===== src/rtl/mod_inverse_if.sv =====
// Request/response bundle for the modular-inverse engine.
// The requester drives start/e/phi; the engine returns d/err with busy/finish status.
interface mod_inverse_if #(
    parameter int unsigned WIDTH = 8
);
    logic                 start;
    logic [WIDTH-1:0]     e;
    logic [2*WIDTH-1:0]   phi;
    logic [2*WIDTH-1:0]   d;
    logic                 err;
    logic                 busy;
    logic                 finish;

    modport master (
        output start, e, phi,
        input  d, err, busy, finish
    );

    modport slave (
        input  start, e, phi,
        output d, err, busy, finish
    );
endinterface


===== src/rtl/mod_inverse.sv =====
// Modular inverse d = e^-1 mod phi via extended Euclid.
// Each quotient comes from a bit-serial restoring divider.
module mod_inverse #(
    parameter int unsigned WIDTH = 8
) (
    input  logic         clk,
    input  logic         rst_n,
    mod_inverse_if.slave bus
);
    localparam int unsigned RW = 2 * WIDTH;
    localparam int unsigned TW = 2 * WIDTH + 2;
    localparam int unsigned CW = $clog2(RW) + 1;

    typedef enum logic [2:0] {
        IDLE,
        CHECK,
        DIV,
        UPDATE,
        FIX,
        DONE
    } state_e;

    state_e               state_q, state_d;
    logic [RW-1:0]        r0_q, r0_d;
    logic [RW-1:0]        r1_q, r1_d;
    logic [RW-1:0]        phi_q, phi_d;
    logic [RW-1:0]        quo_q, quo_d;
    logic [RW-1:0]        rem_q, rem_d;
    logic [RW-1:0]        d_q, d_d;
    logic signed [TW-1:0] t0_q, t0_d;
    logic signed [TW-1:0] t1_q, t1_d;
    logic [CW-1:0]        cnt_q, cnt_d;
    logic                 err_q, err_d;
    logic                 busy_q, busy_d;
    logic                 finish_q, finish_d;

    logic [RW:0]          trial_c;
    logic signed [TW-1:0] qt1_c;
    logic signed [TW-1:0] t0_fix_c;
    logic                 unused_c;

    // Product is truncated to TW bits; the true value always fits there.
    assign trial_c  = {rem_q, quo_q[RW-1]};
    assign qt1_c    = signed'(TW'(quo_q)) * t1_q;
    assign t0_fix_c = t0_q + signed'(TW'(phi_q));
    assign unused_c = ^{t0_fix_c[TW-1:RW], t0_q[TW-2:RW]};

    always_ff @(posedge clk or negedge rst_n) begin
        if (!rst_n) begin
            state_q  <= IDLE;
            r0_q     <= '0;
            r1_q     <= '0;
            phi_q    <= '0;
            quo_q    <= '0;
            rem_q    <= '0;
            d_q      <= '0;
            t0_q     <= '0;
            t1_q     <= '0;
            cnt_q    <= '0;
            err_q    <= 1'b0;
            busy_q   <= 1'b0;
            finish_q <= 1'b0;
        end else begin
            state_q  <= state_d;
            r0_q     <= r0_d;
            r1_q     <= r1_d;
            phi_q    <= phi_d;
            quo_q    <= quo_d;
            rem_q    <= rem_d;
            d_q      <= d_d;
            t0_q     <= t0_d;
            t1_q     <= t1_d;
            cnt_q    <= cnt_d;
            err_q    <= err_d;
            busy_q   <= busy_d;
            finish_q <= finish_d;
        end
    end

    always_comb begin
        state_d  = state_q;
        r0_d     = r0_q;
        r1_d     = r1_q;
        phi_d    = phi_q;
        quo_d    = quo_q;
        rem_d    = rem_q;
        d_d      = d_q;
        t0_d     = t0_q;
        t1_d     = t1_q;
        cnt_d    = cnt_q;
        err_d    = err_q;
        finish_d = 1'b0;

        case (state_q)
            IDLE: begin
                if (bus.start) begin
                    phi_d   = bus.phi;
                    r0_d    = bus.phi;
                    r1_d    = RW'(bus.e);
                    t0_d    = '0;
                    t1_d    = TW'(1);
                    state_d = CHECK;
                end
            end
            CHECK: begin
                if (r1_q == '0) begin
                    state_d = FIX;
                end else begin
                    cnt_d   = '0;
                    quo_d   = r0_q;
                    rem_d   = '0;
                    state_d = DIV;
                end
            end
            DIV: begin
                // quo_q shifts the dividend out and the quotient bits in
                if (trial_c >= {1'b0, r1_q}) begin
                    rem_d = RW'(trial_c - {1'b0, r1_q});
                    quo_d = {quo_q[RW-2:0], 1'b1};
                end else begin
                    rem_d = trial_c[RW-1:0];
                    quo_d = {quo_q[RW-2:0], 1'b0};
                end
                cnt_d = cnt_q + CW'(1);
                if (cnt_q == CW'(RW - 1)) begin
                    state_d = UPDATE;
                end
            end
            UPDATE: begin
                r0_d    = r1_q;
                r1_d    = rem_q;
                t0_d    = t1_q;
                t1_d    = t0_q - qt1_c;
                state_d = CHECK;
            end
            FIX: begin
                if (r0_q != RW'(1)) begin
                    err_d = 1'b1;
                    d_d   = '0;
                end else begin
                    err_d = 1'b0;
                    d_d   = t0_q[TW-1] ? t0_fix_c[RW-1:0] : t0_q[RW-1:0];
                end
                state_d = DONE;
            end
            DONE: begin
                finish_d = 1'b1;
                state_d  = IDLE;
            end
            default: state_d = IDLE;
        endcase

        busy_d = (state_d != IDLE) && (state_d != DONE);
    end

    assign bus.d      = d_q;
    assign bus.err    = err_q;
    assign bus.busy   = busy_q;
    assign bus.finish = finish_q;
endmodule

===== src/flat_wrapper.sv =====
// flat-port wrapper written by rule: the top's interface ports become plain ports
module mod_inverse_flat 
#(
    parameter int unsigned WIDTH = 8
)
  (clk, rst_n, bus_start, bus_e, bus_phi, bus_d, bus_err, bus_busy, bus_finish);
  mod_inverse_if #(.WIDTH(WIDTH)) bus_i ();
  input  logic clk;
  input  logic rst_n;
  input wire logic [$bits(bus_i.start)-1:0] bus_start;
  input wire logic [$bits(bus_i.e)-1:0] bus_e;
  input wire logic [$bits(bus_i.phi)-1:0] bus_phi;
  output wire logic [$bits(bus_i.d)-1:0] bus_d;
  output wire logic [$bits(bus_i.err)-1:0] bus_err;
  output wire logic [$bits(bus_i.busy)-1:0] bus_busy;
  output wire logic [$bits(bus_i.finish)-1:0] bus_finish;
  assign bus_i.start = bus_start;
  assign bus_i.e = bus_e;
  assign bus_i.phi = bus_phi;
  assign bus_d = bus_i.d;
  assign bus_err = bus_i.err;
  assign bus_busy = bus_i.busy;
  assign bus_finish = bus_i.finish;
  mod_inverse #(.WIDTH(WIDTH)) u_core (.clk(clk), .rst_n(rst_n), .bus(bus_i));
endmodule

===== config.mk =====
export PLATFORM = asap7
export DESIGN_NAME = mod_inverse_flat
export DESIGN_NICKNAME = d
export VERILOG_FILES = /design/src/rtl/mod_inverse_if.sv /design/src/rtl/mod_inverse.sv /design/src/flat_wrapper.sv
export SDC_FILE = /design/constraint.sdc
export NUM_CORES = 1
export LEC_CHECK = 0
export BUFFER_PORTS_ARGS = -buffer_cell BUFx3_ASAP7_75t_R
export CAP_MARGIN = 20
export CORE_MARGIN = 2.5
export CORE_UTILIZATION = 30
export CORNER = BC
export CTS_BUF_LIST = BUFx8_ASAP7_75t_R BUFx16f_ASAP7_75t_R
export DETAILED_ROUTE_END_ITERATION = 7
export GPL_ROUTABILITY_DRIVEN = 0
export PLACE_DENSITY = 0.56
export SKIP_LAST_GASP = 1
export SLEW_MARGIN = 20
export SYNTH_ARGS = -nofsm -noshare
export SYNTH_HDL_FRONTEND = slang
export SYNTH_SLANG_ARGS = --single-unit

===== constraint.sdc =====
# times in ps, capacitances in fF
create_clock -name clk -period 650 [get_ports clk]
set_clock_uncertainty 20 [all_clocks]
set_input_delay 97.5 -clock clk [delete_from_list [all_inputs] [get_ports clk]]
set_output_delay 97.5 -clock clk [all_outputs]
set_load 5 [all_outputs]

* Yosys cells after proc, flatten, opt, wreduce, memory -nomap -nowiden *
Cells that the tools add are included.

word-level totals
  RAM bits = 0
  input bits = 27
  bits in read-only memories = 0
  word-level logic and storage cells = 62
  latch bits = 0
  memories = 0
  bits in registers = 143

cells by class
  $lt $le $gt $ge = 1
  $mul = 1
  reduce and logical (&&, ||, !) cells = 9
  shift-type cells = 0
  equal/unequal tests = 10
  multiplexer cells = 24
  div/mod/pow operators = 0
  bitwise operators = 0
  $add $sub $neg = 4

operators with widths
  operator               number
  $pmux W16 S2           4
  $mux W16               7
  $pmux W18 S2           2
  $mux W18               2
  $mul A17 B18 Y18       1
  $sub A18 B18 Y18       1
  $ge A17 B16 Y1         1
  $add A16 B16 Y16       1
  $logic_not A16 Y1      1
  $ne A16 B1 Y1 const B  1
  $sub A16 B16 Y16       1
  $pmux W3 S5            1
  $pmux W5 S2            1
  $mux W3                3
  $eq A3 B2 Y1 const B   2
  $eq A3 B3 Y1 const B   2
  $reduce_and A2 Y1      3
  $add A5 B1 Y5 const B  1
  $eq A5 B4 Y1 const B   1
  $mux W5                1
  $ne A2 B2 Y1 const B   2
  $reduce_bool A2 Y1     2
  $eq A3 B1 Y1 const B   1
  $logic_not A3 Y1       1
  4 further kinds        6

* Longest topological paths before layout *
Gate-level depths: netlist (run 1).

  depth after elaboration = 5
  mapped depth = 25
  depth with buffers taken out = 22

* Worst setup path before layout (run 1) *
OpenSTA, ideal clock, no wires.

  path kind = register -> register
  start point = reg u_core.t1_q[1]
  end point = reg u_core.t1_q[16]
  slack = 29.5 ps
  path buffers = 3
  arrival time = 584.7 ps
  cell stages (with the launch flop) = 22
  library setup time = 15.8 ps
  cells stage by stage = DFFASRHQNx1 -> BUFx2 -> BUFx2 -> BUFx2 -> OR2x2 -> FAx1 -> INVx1 -> AO21x1 -> AO32x1 -> AO32x1 -> XOR2x2 -> XNOR2x2 -> FAx1 -> OA211x2 -> AOI21x1 -> OA211x2 -> AOI221x1 -> AO32x1 -> OR3x1 -> AND5x1 -> XNOR2x2 -> OAI22x1

on the way
  word-level cells in the longest chain between the ends = 3

RTL lines
  element                 line                source
  start, declared         mod_inverse.sv:31   logic signed [TW-1:0] t1_q, t1_d;
  start signal, assigned  mod_inverse.sv:72   t1_q <= t1_d;
  $mul A17 B18 Y18        mod_inverse.sv:44   assign qt1_c = signed'(TW'(quo_q)) * t1_q;
  $sub A18 B18 Y18        mod_inverse.sv:133  t1_d = t0_q - qt1_c;
  $pmux W18 S2            mod_inverse.sv:94   case (state_q)

No other way between the ends.
A chain may end at the register's enable or synchronous reset.

* Final worst setup path (run 1) *
  start point = reg u_core.t1_q[8]
  end point = reg u_core.t1_q[17]

Same word-level chain as after synthesis.

==> flow_summary.ini, run 1 <==
[flow_run]
maxCapViolations = 0

[worst_setup_path]
path_cells = BUFx6f > NOR2x1 > FAx1 > INVx1 > FAx1 > FAx1 > FAx1 > INVx1 > FAx1 > INVx1 > FAx1 > XOR2x2 > XNOR2x2 > XNOR2x2 > XNOR2x2 > XNOR2x2 > XNOR2x2 > AO21x1 > OA21x2 > OAI22x1 > OR3x1
worst-setup-path-type = register to register
crit_top_cell = FAx1
cp_slowest_cell = DFFASRHQNx1
crit_buf_inv = 4
cp.required_ps = 675
crit_family = adder cells
worst-path-max-fanout = 9
worst-endpoint-arrival_ps = 653
slowest_delay_ps = 57
start_kind = register
endpoint_kind = register

[clocking]
path_clk_slew_ps = 11
numCtsBuffers = 17
clk_path_buf_depth = 2
cts_tree = built
clk_latency_ps = 62
cts_max_level = 4
cts_num_sinks = 143
clock_tree.root_cell = BUFx8

[detailed_routing]
wl_per_cell_um = 2.390
drtIter0Drc = 377
vias_per_cell = 7.073
drtAntennaViolNets = 0
drtPass1Iterations = 4
dr_wl_m3_um = 2289
drc = 0
wl_um = 4562
wl_m2_um = 1844
vias = 13500
route.m4.wl_um = 388

[yosys]
yosys_warnings = 1
synth_seq_cells = 143
yosysSeqAreaShare = 0.2722
synth_area_um2 = 199.1
synthDistinctLibCells = 46
syn_avg_cell_area_um2 = 0.1339
synth_ff_type = DFFASRHQNx1
async_flop_share = 1.000
syn_inst = 1487

[sta]
period_share = 0.9659
finalSetupViolations = 0
relSlewSlack = 0.3976
fin_crit_ps = 627.9
fin_hold_ws_ps = 19.74
tns_ps = 0
hold_viol_final = 0
max_freq_mhz = 1593
drv_slew = 0
max_slew.worst_pin.slew_ps = 192.8

[final_layout]
drive_gt1_frac = 0.3533
nFillCells = 3016
nNetsFinal = 1820
diodes = 0
layout_common_cells = INVx1 (209), OR2x2 (150), DFFASRHQNx1 (143), TIEHIx1 (143), FAx1 (133)
syn2layout_area_growth_pct = 11.57
layout_commonest_cell = INVx1

[grt]
grt_max_degree = 85
grt_overflow = 0
grt_use_total = 0.05875
grt_pass1_wl_um = 7026
grt_pass1_vias = 12250

[floorplan]
coreArea_um2 = 652.4
die_height_um = 30.76
die_w_um = 30.76
initial_core_util = 0.3052
die_area_um2 = 946.3
io_pins = 46
rows = 94

[placement]
hpwl_um = 3590
port_buffers = 45

[run_status]
status = finished, final reports clean

[worst_hold_path]
min_path_type = register to register
-- flip-flops by register name, summed over array words and instances, names as in the netlist --
register	flops
u_core.t0_q	18
u_core.t1_q	18
u_core.bus.d	16
u_core.phi_q	16
u_core.quo_q	16
u_core.r0_q	16
u_core.r1_q	16
u_core.rem_q	16
u_core.cnt_q	5
u_core.state_q	3
u_core.bus.busy	1
u_core.bus.err	1
u_core.bus.finish	1
-- worst paths after layout --
check / slack [ps] / start / cells past startpoint / to
setup / recovery: 22 / u_core.t1_q[8]$_DFFE_PN0P_ / 21 / u_core.t1_q[17]$_DFFE_PN0P_
hold / removal: 20 / u_core.t0_q[16]$_DFFE_PN0P_ / 1 / u_core.t0_q[16]$_DFFE_PN0P_
setup reg to reg: 22 / u_core.t1_q[8]$_DFFE_PN0P_ / 21 / u_core.t1_q[17]$_DFFE_PN0P_
hold reg to reg: 20 / u_core.t0_q[16]$_DFFE_PN0P_ / 1 / u_core.t0_q[16]$_DFFE_PN0P_
max in group asynchronous: 459 / rst_n / 2 / u_core.t0_q[9]$_DFFE_PN0P_
min in group asynchronous: 24 / rst_n / 1 / u_core.r1_q[4]$_DFFE_PN0P_
-- metal layers --
layer / part of all wire / track usage
M5: 0.0088 / 0.005720
M6: 0 / 0
M7: 0 / 0
M4: 0.085 / 0.01635
M3: 0.50 / 0.1182
M2: 0.40 / 0.1444
-- layout make-up --
class	instances	area, um^2	area share
tie	143	6.255	0.02816
clock inverter	14	1.706	0.007679
tap	236	6.882	0.03098
sequential	143	54.21	0.2440
inverter	213	9.477	0.04266
multi-input combinational	1033	128.1	0.5764
clock buffer	18	5.482	0.02468
timing repair buffer	109	10.09	0.04542
-- synth_stat cells (27+ instances only) --
cell type    count  area, um^2
OA211x2         39       4.549
BUFx2           89       6.488
INVx1          208       9.098
MAJx2           28       3.674
OAI22x1         36       5.249
NAND2x1         81       7.086
OAI21x1         36       4.199
DFFASRHQNx1    143       54.21
AND2x2          53       4.636
NOR2x1          59       5.161
OR2x2          150       13.12
AO21x1          65       5.686
XNOR2x2        121       19.41
AOI21x1         27       3.149
FAx1           133       27.15
OR3x1           30       2.624
AO22x1          36       4.724
-- worst register-to-register path: cells and delay by family, from the launching register on --
| family | cells | stage delay (ps) |
|---|---|---|
| adders and majority gates | 6 | 242 |
| xor gates and xnor gates | 6 | 152 |
| buffers and inverters | 4 | 66 |
| DFF | 1 | 57 |
| AOI/OAI and AO/OA | 3 | 47 |
| and+or+nand+nor | 2 | 30 |
-- timing repair --
action / 4_1_cts / 5_1_grt
resized for setup: 0 / 3
endpoints found under the setup margin: 0 / 3
hold buffers: 0 / 0
setup buffers: 0 / 16
-- kinds of logic (layout without fill, tap and decap cells) --
kind of cell	count (synthesis)	count (layout)	synth area share
simple gates	429	429	0.1945
xor+xnor	142	142	0.1144
compound gates	301	301	0.1792
fa+ha+maj	161	161	0.1548
other cells	1	143	0.0002197
flops	143	143	0.2722
buf+inv	310	354	0.08457
-- metrics by stage --
step                        util  instances  setup slack, ps  area, um^2
final                     0.3405       1909            22.13       222.2
after global routing      0.3405       1909          -0.5220       222.2
after CTS                 0.3379       1893            9.420       220.4
after detailed placement  0.3269       1861            12.08       213.2
after global placement    0.3269       1861            21.25       213.2
after floorplan                -       1629            29.53       205.3
Power of run 1 is not shown: default switching activity piles up to over one toggle a cycle in this logic, so the estimate is an artifact.
==> run 2, diff against run 1 <==
--- a/config.mk
+++ b/config.mk
@@ -7,6 +7,7 @@
 export LEC_CHECK = 0
 export BUFFER_PORTS_ARGS = -buffer_cell BUFx3_ASAP7_75t_R
 export CAP_MARGIN = 20
+export CORE_ASPECT_RATIO = 0.6
 export CORE_MARGIN = 2.5
 export CORE_UTILIZATION = 30
 export CORNER = BC
==> run 2 against run 1 <==
Flip-flop and latch count did not move; non-clock buffer count rose by 9; sequential share of layout area increased by 0.17 points; largest cell class unchanged; wire length grew 11%; critical path depth shrank 3; cell count decreased by 2.4%.
==> flow_summary.ini, run 2 (synthesized netlist as in run 1, its figures left out) <==
[run_status]
status = finished, final reports clean

[sta]
period_share = 0.9891
tns_ps = 0
fin_crit_ps = 642.9
finalSetupViolations = 0
max_slew.worst_pin.slew_ps = 222.8
drv_slew = 0
rsz0062_at_grt = yes
hold_viol_final = 0
fin_hold_ws_ps = 18.53
relSlewSlack = 0.3037
max_freq_mhz = 1555

[detailed_routing]
vias_per_cell = 7.612
vias = 14180
drc = 0
drtIter0Drc = 415
drtAntennaViolNets = 0
drtPass1Iterations = 4
wl_um = 5075
wl_per_cell_um = 2.724

[final_layout]
syn2layout_area_growth_pct = 10.79
fin_util = 0.3370
diodes = 0
drive_gt1_frac = 0.3554
layout_common_cells = INVx1 (210), OR2x2 (150), DFFASRHQNx1 (143), TIEHIx1 (143), FAx1 (133)
nNetsFinal = 1829
layout_commonest_cell = INVx1
reg.largest.list = u_core.t0_q: 18 flops, u_core.t1_q: 18 flops
fin_cells = 1863

[grt]
grt_pass1_vias = 12350
grt_use_total = 0.06338
grt_overflow = 0
grt_pass1_wl_um = 7531
grt_max_degree = 66

[worst_setup_path]
crit_top_cell = FAx1
reg2reg_from = u_core.quo_q[1]$_DFFE_PN0P_
path_cells = BUFx3 > OR2x2 > FAx1 > XOR2x2 > FAx1 > OR3x1 > NAND2x1 > OR2x2 > FAx1 > OA211x2 > AO21x1 > OR4x1 > AO221x1 > AND3x1 > MAJx2 > MAJx2 > XNOR2x2 > OAI22x1
r2r_slack_ps = 7
start_kind = register
crit_family = adder cells
endpoint_kind = register
worstReg2RegEnd = u_core.t1_q[15]$_DFFE_PN0P_
worst-path-max-fanout = 10
slowest_delay_ps = 92
crit_buf_inv = 1
worst-endpoint-arrival_ps = 666
worst-setup-path-type = register to register
ff2ff_path_depth = 18
cp_slowest_cell = FAx1
cp.required_ps = 673

[floorplan]
initial_core_util = 0.3042
die_w_um = 38.26
io_pins = 46
die_height_um = 24.96
rows = 73
die_area_um2 = 954.8
coreArea_um2 = 654.6

[placement]
placed_cells_incl_taps = 1814
hpwl_um = 3942
port_buffers = 45

[clocking]
clk_latency_ps = 66
clk_path_buf_depth = 2
cts_hold_buf = 0
cts_max_level = 4
cts_num_sinks = 143
cts_resized = 0
numCtsBuffers = 17
cts_tree = built
clock_tree.root_cell = BUFx8
path_clk_slew_ps = 11

[flow_run]
maxCapViolations = 0

[worst_hold_path]
min_path_type = primary input to async pin
-- run 2: changes by cell type in the layout (fill, tap and decap cells not counted), moves of 2 or more --
cell and change:
BUFx3 +12, INVx4 -2, INVx5 -3, INVx3 +3
BUFx6f -3
-- run 2: repair_timing --
action,4_1_cts,5_1_grt
pin swaps,0,7
setup buffers,4,15
setup endpoints to repair,1,2
-- run 2: cell type report --
| class | instances | area (um^2) |
|---|---|---|
| fillers | 3032 | 434.0 |
| multi-input cells | 1033 | 128.1 |
| flip-flops and latches | 143 | 54.21 |
| repair buffers | 118 | 10.91 |
| inverters | 213 | 9.477 |
| tie cells | 143 | 6.255 |
| clock buffers | 18 | 5.482 |
| well taps | 183 | 5.336 |
| clock inverters | 12 | 0.8748 |
-- run 2: per-layer routing --
metal	part of all wire	wire (um)	track usage
M2	0.44	2252	0.1746
M3	0.41	2087	0.1033
M4	0.13	668	0.02413
M5	0.013	66	0.009499
M6	0	0	0
M7	0	0	0
-- run 2: worst max path at each step --
stage / from / endpoint / depth (start not counted)
after floorplan: u_core.t1_q[1]$_DFFE_PN0P_ / u_core.t1_q[16]$_DFFE_PN0P_ / 21
after global placement: u_core.quo_q[5]$_DFFE_PN0P_ / u_core.t1_q[17]$_DFFE_PN0P_ / 22
after detailed placement: u_core.quo_q[5]$_DFFE_PN0P_ / u_core.t1_q[17]$_DFFE_PN0P_ / 22
after CTS: u_core.quo_q[4]$_DFFE_PN0P_ / u_core.t1_q[17]$_DFFE_PN0P_ / 21
after global routing: u_core.quo_q[1]$_DFFE_PN0P_ / u_core.t1_q[15]$_DFFE_PN0P_ / 18
final: u_core.quo_q[1]$_DFFE_PN0P_ / u_core.t1_q[15]$_DFFE_PN0P_ / 18
-- run 2: stage by stage --
stage | setup WS, ps | instance area [um^2]
detailed placement | 3.883 | 212.5
floorplan | 29.53 | 205.3
global placement | 5.092 | 212.1
CTS | 4.563 | 219.2
global route | -2.946 | 220.6
finish | 7.054 | 220.6
Power of run 2 is left out for the same reason.
==> run 3, diff against run 2 <==
--- a/config.mk
+++ b/config.mk
@@ -12,9 +12,12 @@
 export CORE_UTILIZATION = 30
 export CORNER = BC
 export CTS_BUF_LIST = BUFx8_ASAP7_75t_R BUFx16f_ASAP7_75t_R
+export CTS_CLUSTER_SIZE = 10
 export DETAILED_ROUTE_END_ITERATION = 7
 export GPL_ROUTABILITY_DRIVEN = 0
+export MAX_ROUTING_LAYER = M5
 export PLACE_DENSITY = 0.56
+export REMOVE_ABC_BUFFERS = 1
 export SKIP_LAST_GASP = 1
 export SLEW_MARGIN = 20
 export SYNTH_ARGS = -nofsm -noshare
==> run 3 against run 2 <==
Utilization shrank 0.13 points; via count up 0.66%; flip-flop and latch count stayed put; non-clock buffer count down 10; cell count decreased by 0.43%; fmax rose by 1.9%; register-to-register slack better by 12 ps; global-route usage is 2.0 points higher; critical path depth is 4 higher; highest routed layer unchanged.
==> flow_summary.ini, run 3 (synthesized netlist as in run 1, its figures left out) <==
[flow_run]
maxCapViolations = 0

[sta]
finalSetupViolations = 0
rsz0062_at_grt = yes
relSlewSlack = 0.04704
period_share = 0.9702
drv_slew = 0
max_freq_mhz = 1586
fin_hold_ws_ps = 18.99
max_slew.worst_pin.slew_ps = 304.9
fin_crit_ps = 630.7
hold_viol_final = 0

[grt]
grt_pass1_vias = 12270
grt_pass1_wl_um = 7566
use_m3 = 0.1017
use_m2 = 0.1807
grt_use_total = 0.08331
grt_overflow = 0
grt_max_degree = 81
grt.m4_usage = 0.02238
top_usage_layer = M2

[clocking]
clk_latency_ps = 63
cts_max_level = 4
cts_num_sinks = 143
clock_tree.root_cell = BUFx8
cts_tree = built
numCtsBuffers = 17
clk_path_buf_depth = 2
cts_hold_buf = 0
path_clk_slew_ps = 11

[floorplan]
die_height_um = 24.96
io_pins = 46
coreArea_um2 = 654.6
rows = 73
initial_core_util = 0.3042
die_area_um2 = 954.8
die_w_um = 38.26

[detailed_routing]
drc = 0
wl_m2_um = 2352
wl_per_cell_um = 2.754
drtPass1Iterations = 4
dr_wl_m3_um = 2030
drtAntennaViolNets = 0
route.m4.wl_um = 649
vias = 14280
vias_per_cell = 7.696
wl_um = 5109
drtIter0Drc = 411

[final_layout]
layout_common_cells = INVx1 (211), OR2x2 (150), DFFASRHQNx1 (143), TIEHIx1 (143), FAx1 (133)
reg.largest.list = u_core.t0_q: 18 flops, u_core.t1_q: 18 flops
seq_area_um2 = 54.21
diodes = 0
nNetsFinal = 1819
fin_cells = 1855
drive_gt1_frac = 0.3517
layout_commonest_cell = INVx1
nFillCells = 3016
multi_input_comb_area_um2 = 128.1
syn2layout_area_growth_pct = 10.35

[worst_hold_path]
min_path_type = primary input to async pin

[placement]
port_buffers = 45
placed_cells_incl_taps = 1807
hpwl_um = 4003

[worst_setup_path]
worst-setup-path-type = register to register
ff2ff_path_depth = 22
cp.required_ps = 677
worst-endpoint-arrival_ps = 658
start_kind = register
r2r_slack_ps = 19
endpoint_kind = register
worst-path-max-fanout = 8

[run_status]
status = finished, final reports clean
[run 3: changes by cell type in the layout (fill, tap and decap cells not counted), sizes merged]
cell / previous run / this run
BUF: 136 / 127
INV: 225 / 226
[run 3: per-layer routing]
layer,vias to the layer above,share of wire
M7,-,0
M6,0,0
M5,0,0.015
M4,59,0.13
M3,980,0.40
M2,8499,0.46
M1,4738,-
[run 3: what timing repair did]
| item | CTS | global route |
|---|---|---|
| setup buffers | 0 | 16 |
| resized for setup | 0 | 1 |
| setup endpoints to repair | 0 | 3 |
[run 3: worst paths after layout]
kind	startpoint	to
worst max-delay path	u_core.t1_q[5]$_DFFE_PN0P_	u_core.t1_q[17]$_DFFE_PN0P_
worst min-delay path	rst_n	u_core.t1_q[7]$_DFFE_PN0P_
worst max register to register	u_core.t1_q[5]$_DFFE_PN0P_	u_core.t1_q[17]$_DFFE_PN0P_
worst min register to register	u_core.t0_q[16]$_DFFE_PN0P_	u_core.t0_q[16]$_DFFE_PN0P_
max in group asynchronous	rst_n	u_core.r1_q[15]$_DFFE_PN0P_
min in group clk	u_core.t0_q[16]$_DFFE_PN0P_	u_core.t0_q[16]$_DFFE_PN0P_
[run 3: through the flow]
step / util / cell area [um^2] / setup slack (ps) / TNS, ps
detailed placement: 0.3234 / 211.7 / 11.59 / 0
finish: 0.3357 / 219.7 / 19.34 / 0
CTS: 0.3334 / 218.2 / 10.34 / 0
global route: 0.3357 / 219.7 / -3.204 / -3.204
floorplan: - / 198.0 / -12.34 / -19.12
global placement: 0.3234 / 211.7 / 12.87 / 0
[run 3: cell type report]
cell class                      count  share of cell area
Multi-Input combinational cell   1033              0.5828
Inverter                          213             0.04313
Tie cell                          143             0.02847
Tap cell                          183             0.02429
Clock inverter                     13            0.004048
Sequential cell                   143              0.2467
Clock buffer                       19             0.02574
Timing Repair Buffer              108             0.04485
[run 3: worst max-delay path: stages (launching register included)]
cell and delay [ps]:
DFFASRHQNx1 58, BUFx6f 23, OR2x2 20, FAx1 49
FAx1 46, INVx1 17, FAx1 30, INVx1 13
FAx1 36, INVx1 15, FAx1 34, INVx1 15
FAx1 19, XOR2x2 29, XNOR2x2 25, XNOR2x2 21
XNOR2x2 25, XNOR2x2 21, XNOR2x2 28, AO21x1 19
OA21x2 18, OAI22x1 10, OR3x1 16
Power of run 3 is left out for the same reason.
